--- src/rtl/mna_irq_ctrl.sv ---
// Interrupt aggregator for NUM_CH DMA channels with an APB register file (RAW/ENABLE/MASKED/COAL_CFG).
// Define MNA_IRQ_COALESCE_EN to add done-interrupt coalescing (count threshold plus timeout).
module mna_irq_ctrl #(
    parameter int NUM_CH = 4
) (
    input  logic              i_apb_pclk,
    input  logic              i_apb_prstn,
    input  logic [NUM_CH-1:0] i_irq_done,
    input  logic [NUM_CH-1:0] i_irq_err,
    input  logic              i_apb_psel,
    input  logic              i_apb_penable,
    input  logic              i_apb_pwrite,
    input  logic [11:0]       i_apb_paddr,
    input  logic [31:0]       i_apb_pwdata,
    output logic [31:0]       o_apb_prdata,
    output logic [NUM_CH-1:0] o_irq_done,
    output logic [NUM_CH-1:0] o_irq_err,
    output logic              o_irq
);

    localparam logic [15:0] CH_MASK   = 16'((32'd1 << NUM_CH) - 32'd1);
    localparam logic [31:0] MAP_MASK  = {CH_MASK, CH_MASK};
    localparam logic [11:0] ADDR_RAW  = 12'h000;
    localparam logic [11:0] ADDR_EN   = 12'h004;
    localparam logic [11:0] ADDR_MSK  = 12'h008;
    localparam logic [11:0] ADDR_COAL = 12'h00C;

    logic [31:0]       src, prev_q, set_ev, w1c;
    logic [31:0]       raw_q, raw_d, en_q, en_d, masked;
    logic [31:0]       coal_rd;
    logic              armed_q;
    logic              wr_en;
    logic [NUM_CH-1:0] irq_done_q, irq_err_q;
    logic              irq_q, irq_d;

    // Done sources occupy bits [NUM_CH-1:0], err sources bits [16 +: NUM_CH].
    always_comb begin
        src                = '0;
        src[NUM_CH-1:0]    = i_irq_done;
        src[16 +: NUM_CH]  = i_irq_err;
    end

    // armed_q blocks edge detection on the first cycle after reset so that
    // sources already high at release only load prev_q.
    assign set_ev = armed_q ? (src & ~prev_q & MAP_MASK) : '0;
    assign wr_en  = i_apb_psel & i_apb_penable & i_apb_pwrite;
    assign w1c    = (wr_en && i_apb_paddr == ADDR_RAW) ? i_apb_pwdata : '0;
    assign raw_d  = ((raw_q & ~w1c) | set_ev) & MAP_MASK;
    assign en_d   = (wr_en && i_apb_paddr == ADDR_EN) ? (i_apb_pwdata & MAP_MASK) : en_q;
    assign masked = raw_q & en_q;

`ifdef MNA_IRQ_COALESCE_EN
    logic [23:0] coal_q, coal_d;
    logic [7:0]  cnt_q, cnt_d, thr;
    logic [15:0] tmr_q, tmr_d, tmo;
    logic        fire_q, fire_d, fire_c;
    logic [4:0]  new_cnt;
    logic [8:0]  sum;

    always_comb begin
        coal_d  = (wr_en && i_apb_paddr == ADDR_COAL) ? i_apb_pwdata[23:0] : coal_q;
        thr     = (coal_q[7:0] == 8'd0) ? 8'd1 : coal_q[7:0];
        tmo     = coal_q[23:8];
        new_cnt = '0;
        for (int i = 0; i < NUM_CH; i++) begin
            new_cnt = new_cnt + 5'(set_ev[i] & en_q[i]);
        end
        sum    = {1'b0, cnt_q} + {4'b0, new_cnt};
        fire_c = fire_q | (cnt_q >= thr) |
                 ((tmo != 16'd0) && (cnt_q != 8'd0) && (tmr_q == tmo));
        // Once no masked done bit remains the window closes; events arriving in
        // that same cycle open the next window.
        if (masked[NUM_CH-1:0] == '0) begin
            cnt_d  = {3'b0, new_cnt};
            tmr_d  = '0;
            fire_d = 1'b0;
        end else begin
            cnt_d  = sum[8] ? 8'hFF : sum[7:0];
            tmr_d  = (cnt_q == 8'd0) ? 16'd0 :
                     (tmr_q == 16'hFFFF) ? tmr_q : tmr_q + 16'd1;
            fire_d = fire_c;
        end
        irq_d   = (|masked[16 +: NUM_CH]) | (fire_c & (|masked[NUM_CH-1:0]));
        coal_rd = {8'b0, coal_q};
    end

    always_ff @(posedge i_apb_pclk or negedge i_apb_prstn) begin
        if (!i_apb_prstn) begin
            coal_q <= '0;
            cnt_q  <= '0;
            tmr_q  <= '0;
            fire_q <= 1'b0;
        end else begin
            coal_q <= coal_d;
            cnt_q  <= cnt_d;
            tmr_q  <= tmr_d;
            fire_q <= fire_d;
        end
    end
`else
    assign irq_d   = |masked;
    assign coal_rd = '0;
`endif

    always_comb begin
        o_apb_prdata = '0;
        if (i_apb_psel && !i_apb_pwrite) begin
            case (i_apb_paddr)
                ADDR_RAW:  o_apb_prdata = raw_q;
                ADDR_EN:   o_apb_prdata = en_q;
                ADDR_MSK:  o_apb_prdata = masked;
                ADDR_COAL: o_apb_prdata = coal_rd;
                default:   o_apb_prdata = '0;
            endcase
        end
    end

    always_ff @(posedge i_apb_pclk or negedge i_apb_prstn) begin
        if (!i_apb_prstn) begin
            prev_q     <= '0;
            armed_q    <= 1'b0;
            raw_q      <= '0;
            en_q       <= '0;
            irq_done_q <= '0;
            irq_err_q  <= '0;
            irq_q      <= 1'b0;
        end else begin
            prev_q     <= src;
            armed_q    <= 1'b1;
            raw_q      <= raw_d;
            en_q       <= en_d;
            irq_done_q <= masked[NUM_CH-1:0];
            irq_err_q  <= masked[16 +: NUM_CH];
            irq_q      <= irq_d;
        end
    end

    assign o_irq_done = irq_done_q;
    assign o_irq_err  = irq_err_q;
    assign o_irq      = irq_q;

endmodule

--- config.mk ---
export PLATFORM = asap7
export DESIGN_NAME = mna_irq_ctrl
export DESIGN_NICKNAME = d
export VERILOG_FILES = /design/src/rtl/mna_irq_ctrl.sv
export SDC_FILE = /design/constraint.sdc
export NUM_CORES = 1
export LEC_CHECK = 0
export ABC_AREA = 0
export BUFFER_PORTS_ARGS = -buffer_cell BUFx2_ASAP7_75t_R
export CAP_MARGIN = 20
export CORE_MARGIN = 1.5
export CORE_UTILIZATION = 35
export CORNER = BC
export CTS_CLUSTER_DIAMETER = 10
export CTS_CLUSTER_SIZE = 28
export DETAILED_ROUTE_END_ITERATION = 8
export GPL_TIMING_DRIVEN = 1
export PLACE_DENSITY = 0.69
export SKIP_LAST_GASP = 1
export SYNTH_ARGS = -nofsm -noshare
export SYNTH_HDL_FRONTEND = slang
export SYNTH_SLANG_ARGS = --single-unit
--- constraint.sdc ---
# times in ps, capacitances in fF
create_clock -name i_apb_pclk -period 140 [get_ports i_apb_pclk]
set_input_delay 7 -clock i_apb_pclk [delete_from_list [all_inputs] [get_ports i_apb_pclk]]
set_output_delay 7 -clock i_apb_pclk [all_outputs]
set_load 0.5 [all_outputs]
==> results of run 1 <==
synth_stat cells (all sizes together):
| cell | instances |
|---|---|
| AND2 | 2 |
| AND3 | 8 |
| AND5 | 1 |
| AO21 | 10 |
| AO32 | 8 |
| AOI21 | 14 |
| AOI211 | 1 |
| BUF | 30 |
| DFFASRHQN | 34 |
| INV | 29 |
| NAND2 | 2 |
| NOR2 | 17 |
| NOR3 | 1 |
| OA21 | 6 |
| OAI22 | 2 |
| OR2 | 1 |
| OR3 | 1 |
| OR4 | 6 |
| OR5 | 10 |
| TIEHI | 1 |
| TIELO | 1 |
area by class of cell:
cell class              instances  area, um^2
clock buffers                   7       0.510
fillers                       420        34.1
inverters                      29        1.27
multi-input cells              90        9.43
flip-flops and latches         34        12.9
well taps                      62        1.81
tie cells                      59        2.58
repair buffers                113        9.24
power by group through the flow:
stage / clock, uW / sequential [uW] / combinational (uW)
3_3_place_gp: 0 / 321 / 70.7
6_report: 178 / 311 / 97.0
2_1_floorplan: 0 / 321 / 44.8
3_5_place_dp: 0 / 321 / 71.5
5_1_grt: 191 / 311 / 103
4_1_cts: 182 / 311 / 95.8
metrics by stage:
stage                     setup WS, ps  TNS, ps  area (um^2)  instances
after floorplan                   1.97        0         28.4        242
after global placement           -17.6     -223         33.9        347
after detailed placement         -18.8     -238         33.9        347
after CTS                        -21.7     -160         37.7        394
after global routing             -26.4     -193         37.7        394
final                            -20.1     -148         37.7        394
logic make-up after synthesis:
| family | Yosys count |
|---|---|
| AOI/OAI and AO/OA | 41 |
| buffers and inverters | 59 |
| DFF | 34 |
| other | 2 |
| and+or+nand+nor | 49 |
worst max-delay path, cell delays in order, from the launching register on:
cell         delay, ps
DFFASRHQNx1         46
OR5x1               33
AOI21x1             10
OA21x2              16
BUFx3               11
registers in the layout, summed over array words and instances (netlist names):
signal and count:
o_irq_done 4, o_irq 1, en_q 8, raw_q 8
prev_q 8, o_irq_err 4, armed_q 1
worst max path at each step:
| stage | end | start | slack (ps) | cells past startpoint |
|---|---|---|---|---|
| finish | o_apb_prdata[18] | raw_q[18] | -20 | 4 |
| detailed placement | o_apb_prdata[19] | i_apb_paddr[5] | -19 | 7 |
| floorplan | o_apb_prdata[0] | i_apb_paddr[5] | 2 | 5 |
| global placement | o_apb_prdata[19] | i_apb_paddr[5] | -18 | 7 |
| global route | o_apb_prdata[0] | raw_q[0] | -26 | 4 |
| CTS | o_apb_prdata[3] | raw_q[3] | -22 | 4 |
repair_timing:
action                     in CTS  in global routing
hold buffers                   35                  0
setup endpoints to repair       8                  9
resized for setup              13                  1
hold endpoints to repair       58                  0
pin swaps                       7                  0
setup buffers                   5                  0
layer usage:
layer	vias up	track usage, %	share of wire (%)
M7	-	0	0
M6	0	0	0
M5	0	3.21	9.4
M4	50	2.03	9.1
M3	141	10.6	46
M2	1088	10.5	35
M1	842	-	-
==> metrics.txt, run 1 <==
Fin Hold WS=~1.1 ps; hpwl dp=477 um; CTS Sinks=34; Worst Reg2Reg Path Length in Cells=4; P&R area growth vs syn=45.4%; PwrDens=~16,000 nW/um^2; r2r startpoint=raw_q[17]; leak pwr=about 0.021 uW; final net count=389; Final Util=~53%; Mapped Cells=about 190; Crit path arrival time=about 150 ps; Critical R2R Capture=o_irq; row count=31; H-tree depth=2; switching share of power=~28%; Top Ports=about 100; Yosys top cell area share=49.7%; post-synthesis sequential area ratio=49.7%; xor/xnor share of the synthesized area=0%; # setup viols final=8; compound-cell area share of the yosys netlist=between 15 and 20%; status=finished, violations left; # diodes=0; Worst Hold Class=input port to async pin; largest net degree at the start of global routing=23; adder-cell share of the synthesized area=0%; DIE WIDTH=11.6 um; via count=between 2,000 and 2,500; R2R Setup Slk=between 4 and 5 ps; minimum clock period=approximately 160 ps; die height=~12 um; core area=between 70 and 80 um^2; commonest non-fill, non-tap cell in the layout=BUFx2; leading area contributor after synthesis=DFFASRHQNx1; Mapped Avg Cell Area=about 0.14 um^2; Netlist cell types=24; wire length on M3=269 um; starting density of the core=36.1%; Final GP Congestion=0.561; largest family of logic cells by synthesized area=simple AND/OR/NAND/NOR gates; RSZ-0062 raised after global routing=true; PnR worst setup slack=-20.1 ps; Final Max Slew Viols=0; Tightest Pin Transition=roughly 70 ps; commonest non-fill, non-tap cells in the layout=BUFx2, TIEHIx1, DFFASRHQNx1, INVx1, BUFx3; max-capacitance violation count=0; Synth area leaders=DFFASRHQNx1, BUFx2, AOI21x1; critical path capture point type=primary output; GR Overflow Total=0; clock share of power=between 30% and 40%; CTS Root Cell=BUFx2; Crit Path Class=flop to primary output; WL M2=approximately 210 um; switching pwr=between 150 and 200 uW; # port buffers=49; Worst Path Required=approximately 130 ps; drt via density=around 5.4; 1st-iter DRT viols=21; CTS tree=built; vias in the first global route=2,197; full die area=~130 um^2; Tcrit/Tclk final=114%; Clock Latency Late Sink=~36 ps; CTS buffer count=5; Yosys reg bits=34; Final Hold Fails=0; Total GRT Usage=between 5 and 6%; Max VDD drop=4160 uV; failing checks=negative setup slack; Warnings, synthesis=1; Slew headroom=77.8%; combinational power share=16.6%; first-pass GRT wire length=~950 um; Seq pwr share=around 53%; M4 wire length=53 um; CP startpoint kind=flop; final wirelength=585 um; internal power=425 uW; Clock Tree Buf Depth=2; share of cells above drive strength 1=between 40% and 50%; Crit Path Max Fanout=2; DRT Pass-1 Iters=3; WL per Instance=around 1.5 um; clock-pin slew on the worst setup and hold paths=approximately 22 ps; FMAX=between 6 and 7 GHz; residual antenna-violating net count after detailed routing=0; total power=586 uW; final worst clock skew=2.97 ps; Syn Std Cell Area=~26 um^2; DRC viols=0; simple-gate share of the synthesized area=around a fifth
Note: power is estimated with default switching activity, not from simulation.
==> run 2, diff against run 1 <==
--- a/config.mk
+++ b/config.mk
@@ -16,6 +16,7 @@
 export DETAILED_ROUTE_END_ITERATION = 8
 export GPL_TIMING_DRIVEN = 1
 export PLACE_DENSITY = 0.69
+export SKIP_CTS_REPAIR_TIMING = 1
 export SKIP_LAST_GASP = 1
 export SYNTH_ARGS = -nofsm -noshare
 export SYNTH_HDL_FRONTEND = slang
==> metrics.txt, run 2 (synthesis results as in run 1) <==
Slew headroom=68.9% (-8.9 points); Total GRT Usage=5.04% (-0.34 points); full die area=135 um^2 (unchanged); PwrDens=15,500 nW/um^2 (about the same); Worst Hold Class=input port to async pin; Seq pwr share=53.3% (+0.2 points); final worst clock skew=2.97 ps (-0.00122 ps); Top Ports=98 (unchanged); internal power=422 uW (-0.59%); drt via density=5.28 (-1.9%); DP Cell Count=347 (unchanged); Layout Cells excl Fill=396 (+0.51%); Clock Tree Buf Depth=2 (unchanged); WL per Instance=1.47 um (-1.0%); P&R area growth vs syn=44.8%; # setup viols final=9 (+1); CTS tree=built; hpwl dp=477 um (unchanged); clock-pin slew on the worst setup and hold paths=22 ps (about the same); switching pwr=162 uW (+0.40%); Worst Path Required=133 ps (about the same); CP startpoint kind=flop; commonest non-fill, non-tap cell in the layout=BUFx2; dpl ws=-18.8 ps (unchanged); DIE WIDTH=11.6 um (unchanged); Final Util=52.3% (-0.20 points); RSZ-0062 raised after global routing=true; minimum clock period=172 ps (+11.5 ps); GR Overflow Total=0 (unchanged); Final Hold Fails=0 (unchanged); leak pwr=0.0206 uW (-1.5%); total power=584 uW (-0.32%); status=finished, violations left; clock share of power=30.6% (+0.2 points); CTS Sinks=34 (unchanged); Crit Path Max Fanout=4 (+2); max-capacitance violation count=0 (unchanged); vias in the first global route=2,004 (-8.8%); fillers=433 (+3.1%); Final Max Slew Viols=0 (unchanged); largest net degree at the start of global routing=35 (+52%); CTS Root Cell=BUFx2; # port buffers=49 (unchanged); PnR worst setup slack=-31.6 ps (-11.5 ps); DRT Pass-1 Iters=3 (unchanged); commonest non-fill, non-tap cells in the layout=BUFx2, TIEHIx1, DFFASRHQNx1, INVx1, BUFx3; Largest regs=en_q: 8 flops, prev_q: 8 flops, raw_q: 8 flops; Fin Hold WS=2.34 ps (+1.23 ps); DRC viols=0 (unchanged); failing checks=negative setup slack; 1st-iter DRT viols=12 (-43%); Tcrit/Tclk final=123% (+8.2 points); H-tree depth=2 (unchanged); critical path capture point type=primary output; # diodes=0 (unchanged); Crit Path Class=flop to primary output; die height=11.6 um (unchanged); switching share of power=27.7% (+0.20 points); final net count=391 (+0.51%); row count=31 (unchanged); Clock Latency Late Sink=37 ps (about the same); combinational power share=16.1% (-0.5 points); share of cells above drive strength 1=40.1% (+0.060 points); via count=2,092 (-1.4%); CTS buffer count=5 (unchanged); residual antenna-violating net count after detailed routing=0 (unchanged); Final GP Congestion=0.561 (unchanged); first-pass GRT wire length=882 um (-6.9%); Max VDD drop=4210 uV (+1.2%); core area=71.9 um^2 (unchanged); Crit path arrival time=165 ps (+12 ps); final wirelength=582 um (-0.51%); r2r startpoint=raw_q[17]; Critical Path Source=raw_q[18]; FMAX=5.83 GHz (-6.7%); starting density of the core=36.1% (unchanged); Tightest Pin Transition=99.4 ps (+28.3 ps)
==> run 2: cell types whose count changed in the layout (fill, tap and decap cells not counted) <==
cell    delta
BUFx6f     -3
NOR2x1     +1
BUFx4f     +1
BUFx3      -4
NOR2x2     -1
BUFx2      +8
==> run 2: metal layers <==
layer | wire length (um) | vias to the layer above | track usage, %
M7 | 0 | - | 0
M5 | 52 | 0 | 3.34
M1 | - | 846 | -
M6 | 0 | 0 | 0
M4 | 52 | 52 | 2.29
M3 | 275 | 116 | 9.62
M2 | 202 | 1078 | 9.63
==> run 2: worst paths after layout <==
kind	to	slack [ps]	depth (start not counted)
setup / recovery	o_apb_prdata[18]	-32	4
hold / removal	prev_q[2]	2	3
setup reg to reg	o_irq	-13	5
hold reg to reg	o_irq_err[3]	43	1
max in group asynchronous	prev_q[3]	87	4
min in group i_apb_pclk	prev_q[2]	4	4
==> run 2: cell type report <==
type	count	area, um^2	share of cell area [%]
timing repair buffer	115	9.16	24.4
multi-input combinational	90	9.37	24.9
sequential	34	12.9	34.3
tie	59	2.58	6.87
inverter	29	1.27	3.37
clock buffer	7	0.510	1.36
tap	62	1.81	4.81
==> run 2: metrics by stage <==
| step | instance area [um^2] | TNS, ps |
|---|---|---|
| floorplan | 28.4 | 0 |
| global placement | 33.9 | -223 |
| detailed placement | 33.9 | -238 |
| CTS | 34.4 | -199 |
| global route | 37.6 | -230 |
| finish | 37.6 | -187 |
==> run 2: critical path, stage by stage (launching register included) <==
cell and delay [ps]:
DFFASRHQNx1 54, OR5x1 36, AOI21x1 10, OA21x2 16
BUFx2 12
==> run 2: power groups by stage <==
stage	Sequential (uW)	Clock [uW]	Combinational, uW
3_5_place_dp	321	0	71.5
5_1_grt	311	192	101
3_3_place_gp	321	0	70.7
6_report	311	179	94.2
2_1_floorplan	321	0	44.8
4_1_cts	311	182	71.6
